$ cat src/rtl/seq_pkg.sv
// seq_pkg: shared state encoding, opcode and width constants for the instruction sequencer
package seq_pkg;
  localparam int OP_W = 4;
  localparam int PC_W = 4;
  localparam logic [OP_W-1:0] OP_NOP  = 4'h0;
  localparam logic [OP_W-1:0] OP_JMP  = 4'hE;
  localparam logic [OP_W-1:0] OP_HALT = 4'hF;
  typedef enum logic [2:0] {IDLE, FETCH, DECODE, EXEC, HALT} state_t;
  // NOP and JMP leave the register file alone; HALT never reaches EXEC
  function automatic logic is_issue(input logic [OP_W-1:0] op);
    return op != OP_NOP && op != OP_JMP && op != OP_HALT;
  endfunction
endpackage

$ cat src/rtl/pc_counter.sv
// pc_counter: program counter with clear, load and modulo-2^PC_W increment (clear > load > inc)
module pc_counter
  import seq_pkg::*;
(
  input  logic            clk,
  input  logic            rst,
  input  logic            clear,
  input  logic            load,
  input  logic            inc,
  input  logic [PC_W-1:0] load_val,
  output logic [PC_W-1:0] pc
);
  always_ff @(posedge clk or posedge rst)
    if (rst) pc <= '0;
    else if (clear) pc <= '0;
    else if (load) pc <= load_val;
    else if (inc) pc <= pc + 1'b1;
endmodule

$ cat src/rtl/instr_sequencer.sv
// instr_sequencer: fetch/decode/exec sequencer issuing one instruction every 3 cycles.
// Optional SEQ_SINGLE_STEP_EN adds a step input that gates each FETCH.
module instr_sequencer
  import seq_pkg::*;
(
  input  logic            clk,
  input  logic            rst,
  input  logic            start,
`ifdef SEQ_SINGLE_STEP_EN
  input  logic            step,
`endif
  output logic [PC_W-1:0] prog_addr,
  input  logic [7:0]      prog_data,
  output logic [OP_W-1:0] instr,
  output logic [3:0]      imm,
  output logic            busy,
  output logic            halted
);
  state_t state_q, state_d;
  logic [OP_W-1:0] op_q;
  logic [3:0] imm_q;
  logic pc_clear, pc_load, pc_inc, capture, fetch_go;
`ifdef SEQ_SINGLE_STEP_EN
  assign fetch_go = step;
`else
  assign fetch_go = 1'b1;
`endif
  pc_counter u_pc (
    .clk(clk),
    .rst(rst),
    .clear(pc_clear),
    .load(pc_load),
    .inc(pc_inc),
    .load_val(imm_q),
    .pc(prog_addr)
  );
  always_ff @(posedge clk or posedge rst)
    if (rst) state_q <= IDLE;
    else state_q <= state_d;
  always_ff @(posedge clk or posedge rst)
    if (rst) begin
      op_q  <= OP_NOP;
      imm_q <= '0;
    end else if (capture) begin
      op_q  <= prog_data[7:4];
      imm_q <= prog_data[3:0];
    end
  // start is only looked at in IDLE and HALT, so it is ignored while busy
  always_comb begin
    state_d  = state_q;
    pc_clear = 1'b0;
    pc_load  = 1'b0;
    pc_inc   = 1'b0;
    capture  = 1'b0;
    case (state_q)
      IDLE, HALT: begin
        state_d  = start ? FETCH : state_q;
        pc_clear = start;
      end
      FETCH: begin
        state_d = fetch_go ? DECODE : FETCH;
        capture = fetch_go;
      end
      DECODE: state_d = op_q == OP_HALT ? HALT : EXEC;
      EXEC: begin
        state_d = FETCH;
        pc_load = op_q == OP_JMP;
        pc_inc  = op_q != OP_JMP;
      end
      default: state_d = IDLE;
    endcase
  end
  assign instr  = state_q == EXEC && is_issue(op_q) ? op_q : '0;
  assign imm    = imm_q;
  assign busy   = state_q != IDLE && state_q != HALT;
  assign halted = state_q == HALT;
endmodule
$ cat config.mk
export PLATFORM = ihp-sg13g2
export DESIGN_NAME = instr_sequencer
export DESIGN_NICKNAME = d
export VERILOG_FILES = /design/src/rtl/seq_pkg.sv /design/src/rtl/pc_counter.sv /design/src/rtl/instr_sequencer.sv
export SDC_FILE = /design/constraint.sdc
export NUM_CORES = 1
export LEC_CHECK = 0
export BUFFER_PORTS_ARGS = -buffer_cell sg13g2_buf_2
export CAP_MARGIN = 40
export CORE_AREA = 17 17 80 83
export DETAILED_ROUTE_END_ITERATION = 8
export DIE_AREA = 0 0 97 100
export PLACE_DENSITY = 0.64
export SLEW_MARGIN = 20
export SYNTH_ARGS = -nofsm -noshare
export SYNTH_HDL_FRONTEND = slang
export SYNTH_HIERARCHICAL = 1
export SYNTH_SLANG_ARGS = --single-unit
$ cat constraint.sdc
create_clock -name clk -period 2.45 [get_ports clk]
set_input_delay 0.245 -clock clk [delete_from_list [all_inputs] [get_ports clk]]
set_output_delay 0.245 -clock clk [all_outputs]
set_load 0.1 [all_outputs]
Yosys cells after proc, flatten, opt, wreduce, memory -nomap -nowiden
Cells that the tools add are included.
{"block": "totals", "ff_bits": 15, "elab_cells": 35}
{"block": "op_classes", "addsub": 1, "eq_ne": 10, "muxes": 11, "reduce_logical": 9}
{"op": "4-bit 2-to-1 mux", "n": 4}
{"op": "3-bit one-hot mux with 4 select lines", "n": 1}
{"op": "4-bit == test (second input constant)", "n": 2}
{"op": "4-bit != test (second input constant)", "n": 2}
{"op": "3-bit by 2-bit == test with 1-bit output (second input constant)", "n": 2}
{"op": "3-bit 2-to-1 mux", "n": 2}
{"op": "3-bit nonzero test", "n": 2}
{"op": "4-bit by 1-bit adder with 4-bit output (second input constant)", "n": 1}
{"op": "1-bit logical AND", "n": 4}
{"op": "1-bit 2-to-1 mux", "n": 4}
{"op": "4-bit nonzero test", "n": 1}
{"op": "3-bit by 1-bit == test with 1-bit output (second input constant)", "n": 1}
{"op": "3-bit == test (second input constant)", "n": 1}
{"op": "3-bit logical NOT", "n": 1}
{"op": "3-bit != test (second input constant)", "n": 1}
{"op": "2-bit != test (second input constant)", "n": 1}
{"op": "2-bit OR reduction", "n": 1}

Depth between registers and ports, before layout
Gate-level depths: netlist of the first run.
{"block": "depth", "depth_word": 5, "mapped_depth": 6, "depth_no_buf": 6}

Modules after synthesis
The synthesis of the first run kept the hierarchy.
{"module": "instr_sequencer", "instances": 1, "cells_per_inst": 46, "area_per_inst_um2": 930.8, "seq_area_each_um2": 538.9}
{"module": "pc_counter", "instances": 1, "cells_per_inst": 23, "area_per_inst_um2": 375.6, "seq_area_each_um2": 196.0}

Least setup slack after synthesis of the first run
OpenSTA, ideal clock, no wires.
{"block": "synth_timing", "path_kind": "register to output", "start": "register state_q[0]", "end": "output halted", "arrival_ps": 1311, "required_time_ps": 2205, "slack_ps": 894, "stages_incl_launch_ff": 4, "n_path_buf": 0, "path_cell_list": "dfrbpq_1 > nor2_1 > inv_1 > nor2_1"}
{"block": "synth_via", "elab_chain_cells": 1}
{"item": "from (decl)", "line_no": "instr_sequencer.sv:19", "text": "state_t state_q, state_d;"}
{"item": "from (signal assigned)", "line_no": "instr_sequencer.sv:39", "text": "else state_q <= state_d;"}
{"item": "3-bit == test", "line_no": "instr_sequencer.sv:76", "text": "assign halted = state_q == HALT;"}
{"item": "to (decl)", "line_no": "instr_sequencer.sv:17", "text": "output logic halted"}
No other way between the ends.

Worst setup path in the final report of the first run
{"block": "layout_timing", "start": "register state_q[0]", "end": "output instr[0]"}
{"block": "layout_via", "elab_chain_cells": 3}
{"item": "3-bit by 2-bit == test with 1-bit output", "line_no": "instr_sequencer.sv:73", "text": "assign instr = state_q == EXEC && is_issue(op_q) ? op_q : '0;"}
{"item": "1-bit logical AND", "line_no": "instr_sequencer.sv:73"}
{"item": "4-bit 2-to-1 mux", "line_no": "instr_sequencer.sv:73"}
{"item": "to (decl)", "line_no": "instr_sequencer.sv:14", "text": "output logic [OP_W-1:0] instr,"}
No other way between the ends.

==> results of run 1 <==
==> synth_stat cells, drive strengths merged <==
| cell type | n | share of area |
|---|---|---|
| dfrbpq | 15 | 0.56 |
| mux2 | 8 | 0.11 |
| inv | 7 | 0.033 |
| and2 | 5 | 0.035 |
| o21ai | 5 | 0.035 |
| a21oi | 4 | 0.028 |
| nand2 | 4 | 0.022 |
| nor2 | 4 | 0.022 |
| xor2 | 4 | 0.044 |
| nand3 | 3 | 0.021 |
| nand2b | 2 | 0.014 |
| nand4 | 2 | 0.017 |
| nor2b | 2 | 0.014 |
| nor3 | 2 | 0.019 |
| nand3b | 1 | 0.0097 |
| or4 | 1 | 0.013 |
==> cell usage in the layout (no fill, tap or decap) <==
cell type	count
dfrbpq_1	15
nor2b_1	2
a21oi_1	4
buf_2	29
nor2_1	4
inv_4	1
nor3_1	1
mux2_1	8
buf_1	2
o21ai_1	5
nand3_1	3
and2_1	5
nor3_2	1
xor2_1	4
nand2b_1	2
nand3b_1	1
inv_1	7
or4_2	1
nand4_1	2
nand2_1	4
==> final timing paths <==
kind | start | end | slack, ns | cells past startpoint
max reg2reg | state_q[0]$_DFFE_PP0P_ | u_pc/pc[3]$_DFFE_PP0P_ | 1.31 | 5
min | prog_data[6] | op_q[2]$_DFFE_PP0P_ | 0.25 | 2
min reg2reg | imm[0]$_DFFE_PP0P_ | u_pc/pc[0]$_DFFE_PP0P_ | 0.32 | 2
min in group asynchronous | rst | u_pc/pc[0]$_DFFE_PP0P_ | 0.34 | 2
max in group asynchronous | rst | imm[1]$_DFFE_PP0P_ | 1.81 | 3
max | state_q[0]$_DFFE_PP0P_ | instr[0] | 1.10 | 4
==> layer usage <==
metal	global-route usage	vias up	share of wire
Metal1	-	308	-
Metal2	0.0964	248	0.52
Metal3	0.0703	2	0.48
Metal4	0	0	0.00042
Metal5	0	-	0
==> registers in the layout, indices dropped and copies added, names as in the netlist <==
name	flops
op_q	4
u_pc/pc	4
state_q	3
imm	4
==> through the flow <==
stage	utilization	hold slack, ns	setup slack (ns)
final	0.421	0.247	1.10
after global placement	0.408	0.308	1.36
after detailed placement	0.408	0.309	1.31
after floorplan	-	0.319	0.894
after global routing	0.421	0.224	0.992
after CTS	0.421	0.238	1.09
==> layout make-up <==
type	count	share of cell area
Sequential cell	15	0.462
Multi-Input combinational cell	47	0.332
Timing Repair Buffer	26	0.146
Clock buffer	5	0.0285
Inverter	7	0.0274
Clock inverter	1	0.00342
==> kinds of logic after synthesis <==
logic type                share of synthesized area
buffers and inverters                        0.0333
xor gates and xnor gates                     0.0444
DFF                                           0.563
AOI/OAI and AO/OA                            0.0625
and+or+nand+nor                               0.186
muxes                                         0.111
==> power breakdown <==
group,internal [mW],switching [mW]
combinational,0.171,0.409
sequential,0.482,0.0692
clock,0.0415,0.0532
total,0.694,0.531
==> flow_metrics.env, run 1 <==
export IMPL_status="complete, no violations"
export IMPL_wl_per_cell_um=23.6
export IMPL_num_rows=16
export IMPL_drv_cap=0
export IMPL_syn2layout_area_growth_pct=21.7
export IMPL_ir_drop_mv=3.35
export IMPL_ys_warnings_count=4
export IMPL_fin_crit_sh=0.553
export IMPL_drv_slew=0
export IMPL_placed_cell_area_um2=1540
export IMPL_critPathBufInv=1
export IMPL_cts_hold_buf=0
export IMPL_portBuffers=24
export IMPL_drv_fanout=0
export IMPL_grt_pass1_vias=609
export IMPL_hold_path_class="in2reg"
export IMPL_cp_data_arrival_time_ns=1.11
export IMPL_cp_slowest_cell="dfrbpq_1"
export IMPL_dpl_cell_count=95
export IMPL_dpl_hpwl_mm=1.91
export IMPL_nFillCells=248
export IMPL_ys_seq_elements=15
export IMPL_num_vias=558
export IMPL_seq_area_um2=735
export IMPL_drtAntennaViolNets=0
export IMPL_grt_overflow=0
export IMPL_drtIter0Drc=31
export IMPL_clkTransAtPathRegs_ns=0.05
export IMPL_end_kind="output port"
export IMPL_grt_max_degree=8
export IMPL_clk_latency_ns=0.18
export IMPL_initial_core_util=0.346
export IMPL_finalSetupViolations=0
export IMPL_num_antenna_cells=0
export IMPL_synth_cell_area_um2=1310
export IMPL_hold_viol_final=0
export IMPL_multi_input_comb_area_um2=528
export IMPL_drt_total_wl_mm=2.38
export IMPL_tightestPinTransition_ns=0.219
export IMPL_h_tree_depth=2
export IMPL_die_y_um=100
export IMPL_nets=113
export IMPL_die_w_um=97
export IMPL_ys_types=18
export IMPL_cts_buffers=5
export IMPL_cts_resized=0
export IMPL_path_delay_family="simple AND/OR/NAND/NOR gates"
export IMPL_stdcell_count=101
export IMPL_io_pins=25
export IMPL_startpoint_type="register"
export IMPL_grt_pass1_wl_mm=3.98
export IMPL_cp_max_fo=5
export IMPL_wl_metal2_mm=1.24
export IMPL_wl_metal3_mm=1.14
export IMPL_tritoncts="done"
export IMPL_gp_congestion=0.560
export IMPL_finalPower_mw=1.23
export IMPL_fin_setup_tns_ns=0
export IMPL_cp_required_ns=2.20
export IMPL_avgSynthCellArea_um2=18.9
export IMPL_clock_sinks=15
export IMPL_die_area_um2=9700
export IMPL_slowest_delay_ns=0.25
export IMPL_p_leak_nw=141
export IMPL_grtUsageTotal=0.0408
export IMPL_synth_nets=80
export IMPL_setup_worst_path_class="reg2out"
export IMPL_synthCells=69
export IMPL_layout_drive_gt1_share=0.317
export IMPL_p_per_area_nw_per_um2=771
export IMPL_cts_root_buf="buf_2"
export IMPL_drc=0
export IMPL_tap_cells=0
export IMPL_core_area_um2=3770
export IMPL_rsz0062_at_grt="no"
export IMPL_via_per_inst=5.52
export IMPL_period_needed_ns=1.35
export IMPL_final_area_um2=1590
export IMPL_slew_headroom=0.913
export IMPL_cts_buffer_depth=2
export IMPL_antenna_found_initial=0
export IMPL_ys_seq_area_frac=0.563
export IMPL_dr_pass1_iters=2
export IMPL_wl_metal4_um=1
export IMPL_max_freq_ghz=0.739
export IMPL_fin_skew_ns=0.00841
export IMPL_path_cells="nand3b_1 > nor2b_1 > and2_1 > buf_2"
export IMPL_post_cts_setup_buffers=0
Power figures use the tool's default switching activity.
==> run 2, diff against run 1 <==
--- a/config.mk
+++ b/config.mk
@@ -10,7 +10,7 @@
 export CORE_AREA = 17 17 80 83
 export DETAILED_ROUTE_END_ITERATION = 8
 export DIE_AREA = 0 0 97 100
-export PLACE_DENSITY = 0.64
+export PLACE_DENSITY = 0.66
 export SLEW_MARGIN = 20
 export SYNTH_ARGS = -nofsm -noshare
 export SYNTH_HDL_FRONTEND = slang
==> constraint.sdc (replaced) <==
create_clock -name clk -period 1.2 [get_ports clk]
set_input_delay 0.12 -clock clk [delete_from_list [all_inputs] [get_ports clk]]
set_output_delay 0.12 -clock clk [all_outputs]
set_load 0.1 [all_outputs]
==> flow_metrics.env, run 2 (synthesis gave the netlist of run 1 again) <==
export IMPL_status="complete, no violations"
export IMPL_num_antenna_cells=0
export IMPL_grt_overflow=0
export IMPL_drtAntennaViolNets=0
export IMPL_clk_latency_ns=0.18
export IMPL_die_w_um=97
export IMPL_core_area_um2=3770
export IMPL_fin_crit_sh=0.909
export IMPL_cp_data_arrival_time_ns=1.15
export IMPL_switching_share=0.425
export IMPL_drtIter0Drc=40
export IMPL_slew_headroom=0.913
export IMPL_fin_setup_tns_ns=0
export IMPL_wl_metal4_um=48
export IMPL_p_per_area_nw_per_um2=1550
export IMPL_worst_hold_slack_ns=0.126
export IMPL_via_per_inst=5.57
export IMPL_pwr_share_comb=0.482
export IMPL_ir_drop_mv=5.75
export IMPL_io_pins=25
export IMPL_drv_slew=0
export IMPL_portBuffers=24
export IMPL_dr_pass1_iters=4
export IMPL_dpl_hpwl_mm=1.82
export IMPL_layout_drive_gt1_share=0.353
export IMPL_finalSetupViolations=0
export IMPL_cp_max_fo=5
export IMPL_initial_core_util=0.346
export IMPL_cts_hold_buf=0
export IMPL_grt_pass1_wl_mm=3.80
export IMPL_wl_metal2_mm=1.09
export IMPL_power_frac_seq=0.443
export IMPL_num_vias=568
export IMPL_p_switching_mw=1.08
export IMPL_rsz0062_at_grt="no"
export IMPL_die_area_um2=9700
export IMPL_r2r_start="state_q[0]$_DFFE_PP0P_"
export IMPL_setup_ws_ns=0.109
export IMPL_final_cell_mix="26 x buf_2, 15 x dfrbpq_1, 8 x mux2_1, 7 x inv_1"
export IMPL_clkTransAtPathRegs_ns=0.05
export IMPL_tightestPinTransition_ns=0.218
export IMPL_clockPowerShare=0.075
export IMPL_min_delay_start="prog_data[5]"
export IMPL_nets=114
export IMPL_grtUsageTotal=0.0393
export IMPL_wl_metal3_mm=1.16
export IMPL_p_leak_nw=141
export IMPL_tritoncts="done"
export IMPL_grt_pass1_vias=617
export IMPL_grt_max_degree=9
export IMPL_layout_commonest_cell="buf_2"
export IMPL_power_internal_mw=1.45
export IMPL_end_kind="register"
export IMPL_setup_worst_path_class="reg2reg"
export IMPL_cts_buffer_depth=2
export IMPL_num_rows=16
export IMPL_gp_congestion=0.508
export IMPL_drv_cap=0
export IMPL_cp_required_ns=1.26
export IMPL_place_ws_ns=0.146
export IMPL_antenna_found_initial=0
export IMPL_drv_fanout=0
export IMPL_crit_start="state_q[0]$_DFFE_PP0P_"
export IMPL_drt_total_wl_mm=2.29
export IMPL_die_y_um=100
export IMPL_hold_viol_final=0
export IMPL_h_tree_depth=2
export IMPL_cts_root_buf="buf_2"
export IMPL_cts_buffers=5
export IMPL_drc=0
export IMPL_route_top_layer_used="Metal4"
export IMPL_hold_path_class="in2reg"
export IMPL_syn2layout_area_growth_pct=24.9
export IMPL_fin_skew_ns=0.00430
export IMPL_clock_sinks=15
export IMPL_max_freq_ghz=0.917
export IMPL_wl_per_cell_um=22.5
export IMPL_period_needed_ns=1.09
export IMPL_startpoint_type="register"
export IMPL_tap_cells=0
[run 2: cell types whose count changed in the layout (fill, tap and decap cells not counted)]
cell | before | now
buf_2 | 29 | 26
buf_4 | 0 | 4
nor2_1 | 4 | 2
nor2_2 | 0 | 2
nor2b_1 | 2 | 1
nor2b_2 | 0 | 1
[run 2: worst paths after layout]
path,to,slack (ns),cells past startpoint
max in group asynchronous,op_q[2]$_DFFE_PP0P_,0.69,3
min,op_q[1]$_DFFE_PP0P_,0.13,2
min in group asynchronous,u_pc/pc[2]$_DFFE_PP0P_,0.21,2
max reg2reg,u_pc/pc[3]$_DFFE_PP0P_,0.11,6
max,u_pc/pc[3]$_DFFE_PP0P_,0.11,6
min reg2reg,u_pc/pc[0]$_DFFE_PP0P_,0.32,2
[run 2: power by group through the flow]
stage | Clock [mW] | Sequential, mW | Combinational [mW]
2_1_floorplan | 0 | 1.47 | 0.602
3_3_place_gp | 0 | 1.13 | 1.18
3_5_place_dp | 0 | 1.13 | 1.19
4_1_cts | 0.200 | 1.12 | 1.21
5_1_grt | 0.226 | 1.15 | 1.30
6_report | 0.191 | 1.12 | 1.22
[run 2: what timing repair did]
| item | 4_1_cts | 5_1_grt |
|---|---|---|
| pin swaps | 0 | 1 |
| setup buffers | 0 | 1 |
| hold endpoints to repair | 0 | 0 |
| endpoints found under the setup margin | 4 | 4 |
| resized for setup | 4 | 2 |
[run 2: critical path, cell delays in order (launching register included)]
cell	delay (ns)
dfrbpq_1	0.26
nand3b_1	0.14
buf_1	0.11
nor2_2	0.10
nand4_1	0.16
xor2_1	0.12
a21oi_1	0.07
[run 2: area by class of cell]
| class | count | area (um^2) |
|---|---|---|
| clock buffer | 5 | 45.4 |
| inverter | 7 | 43.5 |
| multi-input combinational | 47 | 539 |
| sequential | 15 | 735 |
| timing repair buffer | 27 | 263 |
| clock inverter | 1 | 5.44 |
| fill | 235 | 2140 |
[run 2: metrics by stage]
step	cells	power (mW)	cell area [um^2]	util
finish	102	2.53	1630	0.432
global placement	95	2.31	1540	0.409
detailed placement	95	2.32	1540	0.409
CTS	101	2.53	1620	0.428
floorplan	69	2.08	1310	-
global route	102	2.67	1630	0.432
[run 2: per-layer routing]
layer   global-route usage  vias up
Metal4                   0        0
Metal3              0.0691        8
Metal1                   -      310
Metal5                   0        -
Metal2              0.0911      250
==> run 3, diff against run 2 <==
--- a/config.mk
+++ b/config.mk
@@ -5,12 +5,13 @@
 export SDC_FILE = /design/constraint.sdc
 export NUM_CORES = 1
 export LEC_CHECK = 0
+export ABC_AREA = 1
 export BUFFER_PORTS_ARGS = -buffer_cell sg13g2_buf_2
 export CAP_MARGIN = 40
 export CORE_AREA = 17 17 80 83
 export DETAILED_ROUTE_END_ITERATION = 8
 export DIE_AREA = 0 0 97 100
-export PLACE_DENSITY = 0.66
+export PLACE_DENSITY = 0.71
 export SLEW_MARGIN = 20
 export SYNTH_ARGS = -nofsm -noshare
 export SYNTH_HDL_FRONTEND = slang
==> flow_metrics.env, run 3 <==
export IMPL_drv_cap=0
export IMPL_cp_required_ns=1.26
export IMPL_gr_max_usage_layer="Metal2"
export IMPL_antenna_found_initial=0
export IMPL_gr_usage_metal3=0.0661
export IMPL_dr_pass1_iters=4
export IMPL_ys_warnings_count=4
export IMPL_final_area_um2=1800
export IMPL_r2r_start="state_q[1]$_DFFE_PP0P_"
export IMPL_cp_slowest_cell="dfrbpq_1"
export IMPL_cts_hold_buf=0
export IMPL_drtIter0Drc=59
export IMPL_initial_core_util=0.384
export IMPL_yosysMostFrequentCell="nand2_1"
export IMPL_drc=0
export IMPL_synth_main_ff_cell="dfrbpq_1"
export IMPL_h_tree_depth=2
export IMPL_grt_max_degree=7
export IMPL_hold_viol_final=0
export IMPL_worst_hold_slack_ns=0.112
export IMPL_setup_worst_path_class="reg2reg"
export IMPL_synthTopCellsByCount="16 x nand2_1, 15 x dfrbpq_1, 14 x inv_1, 14 x nor2_1, 8 x a21oi_1"
export IMPL_grt_overflow=0
export IMPL_core_area_um2=3770
export IMPL_ys_types=21
export IMPL_cts_buffer_depth=2
export IMPL_tightestPinTransition_ns=0.214
export IMPL_ir_drop_mv=20.3
export IMPL_hold_path_class="in2reg"
export IMPL_avgSynthCellArea_um2=15.1
export IMPL_ys_seq_area_frac=0.508
export IMPL_drt_total_wl_mm=2.79
export IMPL_fin_setup_tns_ns=0
export IMPL_grtUsageTotal=0.0444
export IMPL_cp_max_fo=3
export IMPL_critPathBufInv=4
export IMPL_tritoncts="done"
export IMPL_p_leak_nw=131
export IMPL_num_vias=702
export IMPL_clk_latency_ns=0.18
export IMPL_via_per_inst=5.28
export IMPL_cts_buffers=5
export IMPL_holdPathEnd="op_q[1]$_DFFE_PP0P_"
export IMPL_period_needed_ns=1.09
export IMPL_layout_drive_gt1_share=0.346
export IMPL_drv_fanout=0
export IMPL_fin_skew_ns=0.00677
export IMPL_grt_pass1_vias=706
export IMPL_wl_per_cell_um=20.9
export IMPL_die_y_um=100
export IMPL_tap_cells=0
export IMPL_layout_commonest_cell="buf_2"
export IMPL_cts_root_buf="buf_2"
export IMPL_drv_slew=0
export IMPL_clkTransAtPathRegs_ns=0.05
export IMPL_nets=145
export IMPL_fin_crit_sh=0.906
export IMPL_grt_pass1_wl_mm=4.38
export IMPL_syn2layout_area_growth_pct=24.4
export IMPL_finalSetupViolations=0
export IMPL_ys_seq_elements=15
export IMPL_synth_nets=107
export IMPL_status="complete, no violations"
export IMPL_max_freq_ghz=0.919
export IMPL_path_delay_family="buffers and inverters"
export IMPL_cp_depth=10
export IMPL_cp_data_arrival_time_ns=1.14
export IMPL_startpoint_type="register"
export IMPL_drtAntennaViolNets=0
export IMPL_final_cell_mix="27 x buf_2, 15 x inv_1, 15 x nand2_1, 14 x dfrbpq_1, 13 x nor2_1"
export IMPL_die_w_um=97
export IMPL_gr_usage_metal4=0
export IMPL_groute_layer_metal2_usage=0.119
export IMPL_slowest_delay_ns=0.20
export IMPL_portBuffers=24
export IMPL_end_kind="register"
export IMPL_worst_hold_path_num_cells=3
export IMPL_yosys_area_top_type="dfrbpq_1"
export IMPL_io_pins=25
export IMPL_stdcell_count=133
export IMPL_num_antenna_cells=0
export IMPL_num_rows=16
export IMPL_rrSetupSlack_ns=0.11
export IMPL_gp_congestion=0.521
export IMPL_clock_sinks=15
export IMPL_synth_top_cell_area_share=0.508
export IMPL_die_area_um2=9700
export IMPL_synthCells=96
export IMPL_worstRegToRegCells=10
export IMPL_synthTopCellsByArea="dfrbpq_1 51%, nand2_1 8.0%, nor2_1 7.0%"
export IMPL_p_per_area_nw_per_um2=1420
export IMPL_path_cells="inv_2 > nor3_2 > inv_1 > nor3_2 > buf_2 > buf_2 > nor2_1 > a22oi_1 > nand2_1 > o21ai_1"
export IMPL_synth_cell_area_um2=1450
export IMPL_placed_cell_area_um2=1700
export IMPL_slew_headroom=0.914
export IMPL_regToRegEndpoint="u_pc/pc[1]$_DFFE_PP0P_"
export IMPL_min_delay_start="prog_data[5]"
export IMPL_dpl_cell_count=125
export IMPL_dpl_hpwl_mm=2.22
==> run 3: cell count changes in the layout (fill, tap and decap cells not counted), sizes merged, moves of 3 or more <==
cell   change
xor2       -4
nor2      +11
buf        +5
a21oi      +4
inv       +10
nand2     +13
and2       -5
mux2       -3
==> run 3: layout make-up <==
type                    instances  area [um^2]
clock inverters                 1         5.44
multi-input cells              63          608
flip-flops and latches         15          737
fillers                       238         1970
repair buffers                 32          301
inverters                      17          105
clock buffers                   5         45.4
==> run 3: worst min-delay path: stages <==
cell and delay (ns):
buf_2 0.06, nor2_1 0.06, a21oi_1 0.03
==> run 3: where the power goes <==
| part | total [mW] | switching, mW | internal, mW |
|---|---|---|---|
| clock network | 0.194 | 0.109 | 0.0847 |
| logic | 1.29 | 0.917 | 0.374 |
| registers | 1.07 | 0.104 | 0.970 |
| total | 2.56 | 1.13 | 1.43 |
==> run 3: what timing repair did <==
item	4_1_cts	5_1_grt
gates resized for setup	0	8
setup buffers	0	2
setup endpoints to repair	0	8
==> run 3: how the worst max path moves through the flow <==
stage                                 startpoint                endpoint  slack (ns)
after global placement    state_q[0]$_DFFE_PP0P_  u_pc/pc[2]$_DFFE_PP0P_        0.12
after CTS                 state_q[0]$_DFFE_PP0P_                instr[3]        0.03
after detailed placement  state_q[0]$_DFFE_PP0P_  u_pc/pc[1]$_DFFE_PP0P_        0.08
final                     state_q[1]$_DFFE_PP0P_  u_pc/pc[1]$_DFFE_PP0P_        0.11
after global routing      state_q[1]$_DFFE_PP0P_  u_pc/pc[1]$_DFFE_PP0P_       -0.02
after floorplan           state_q[0]$_DFFE_PP0P_                instr[3]       0.008
==> run 3: cell families after synthesis <==
family	after synthesis	share of synthesized area
AO/OA/AOI/OAI	12	0.0764
buffers and inverters	18	0.0827
flip-flops	15	0.508
multiplexers	5	0.0652
AND/OR/NAND/NOR	46	0.268
==> run 3: metal layers <==
| layer | up-vias | wire length [um] |
|---|---|---|
| Metal5 | - | 0 |
| Metal4 | 0 | 42 |
| Metal3 | 10 | 1150 |
| Metal2 | 304 | 1600 |
| Metal1 | 388 | - |
==> run 3: stage by stage <==
step,power (mW),util,setup slack [ns]
floorplan,2.08,-,0.00803
global placement,2.32,0.450,0.122
detailed placement,2.34,0.450,0.0821
CTS,2.53,0.463,0.0338
global route,2.71,0.477,-0.0245
finish,2.56,0.477,0.112
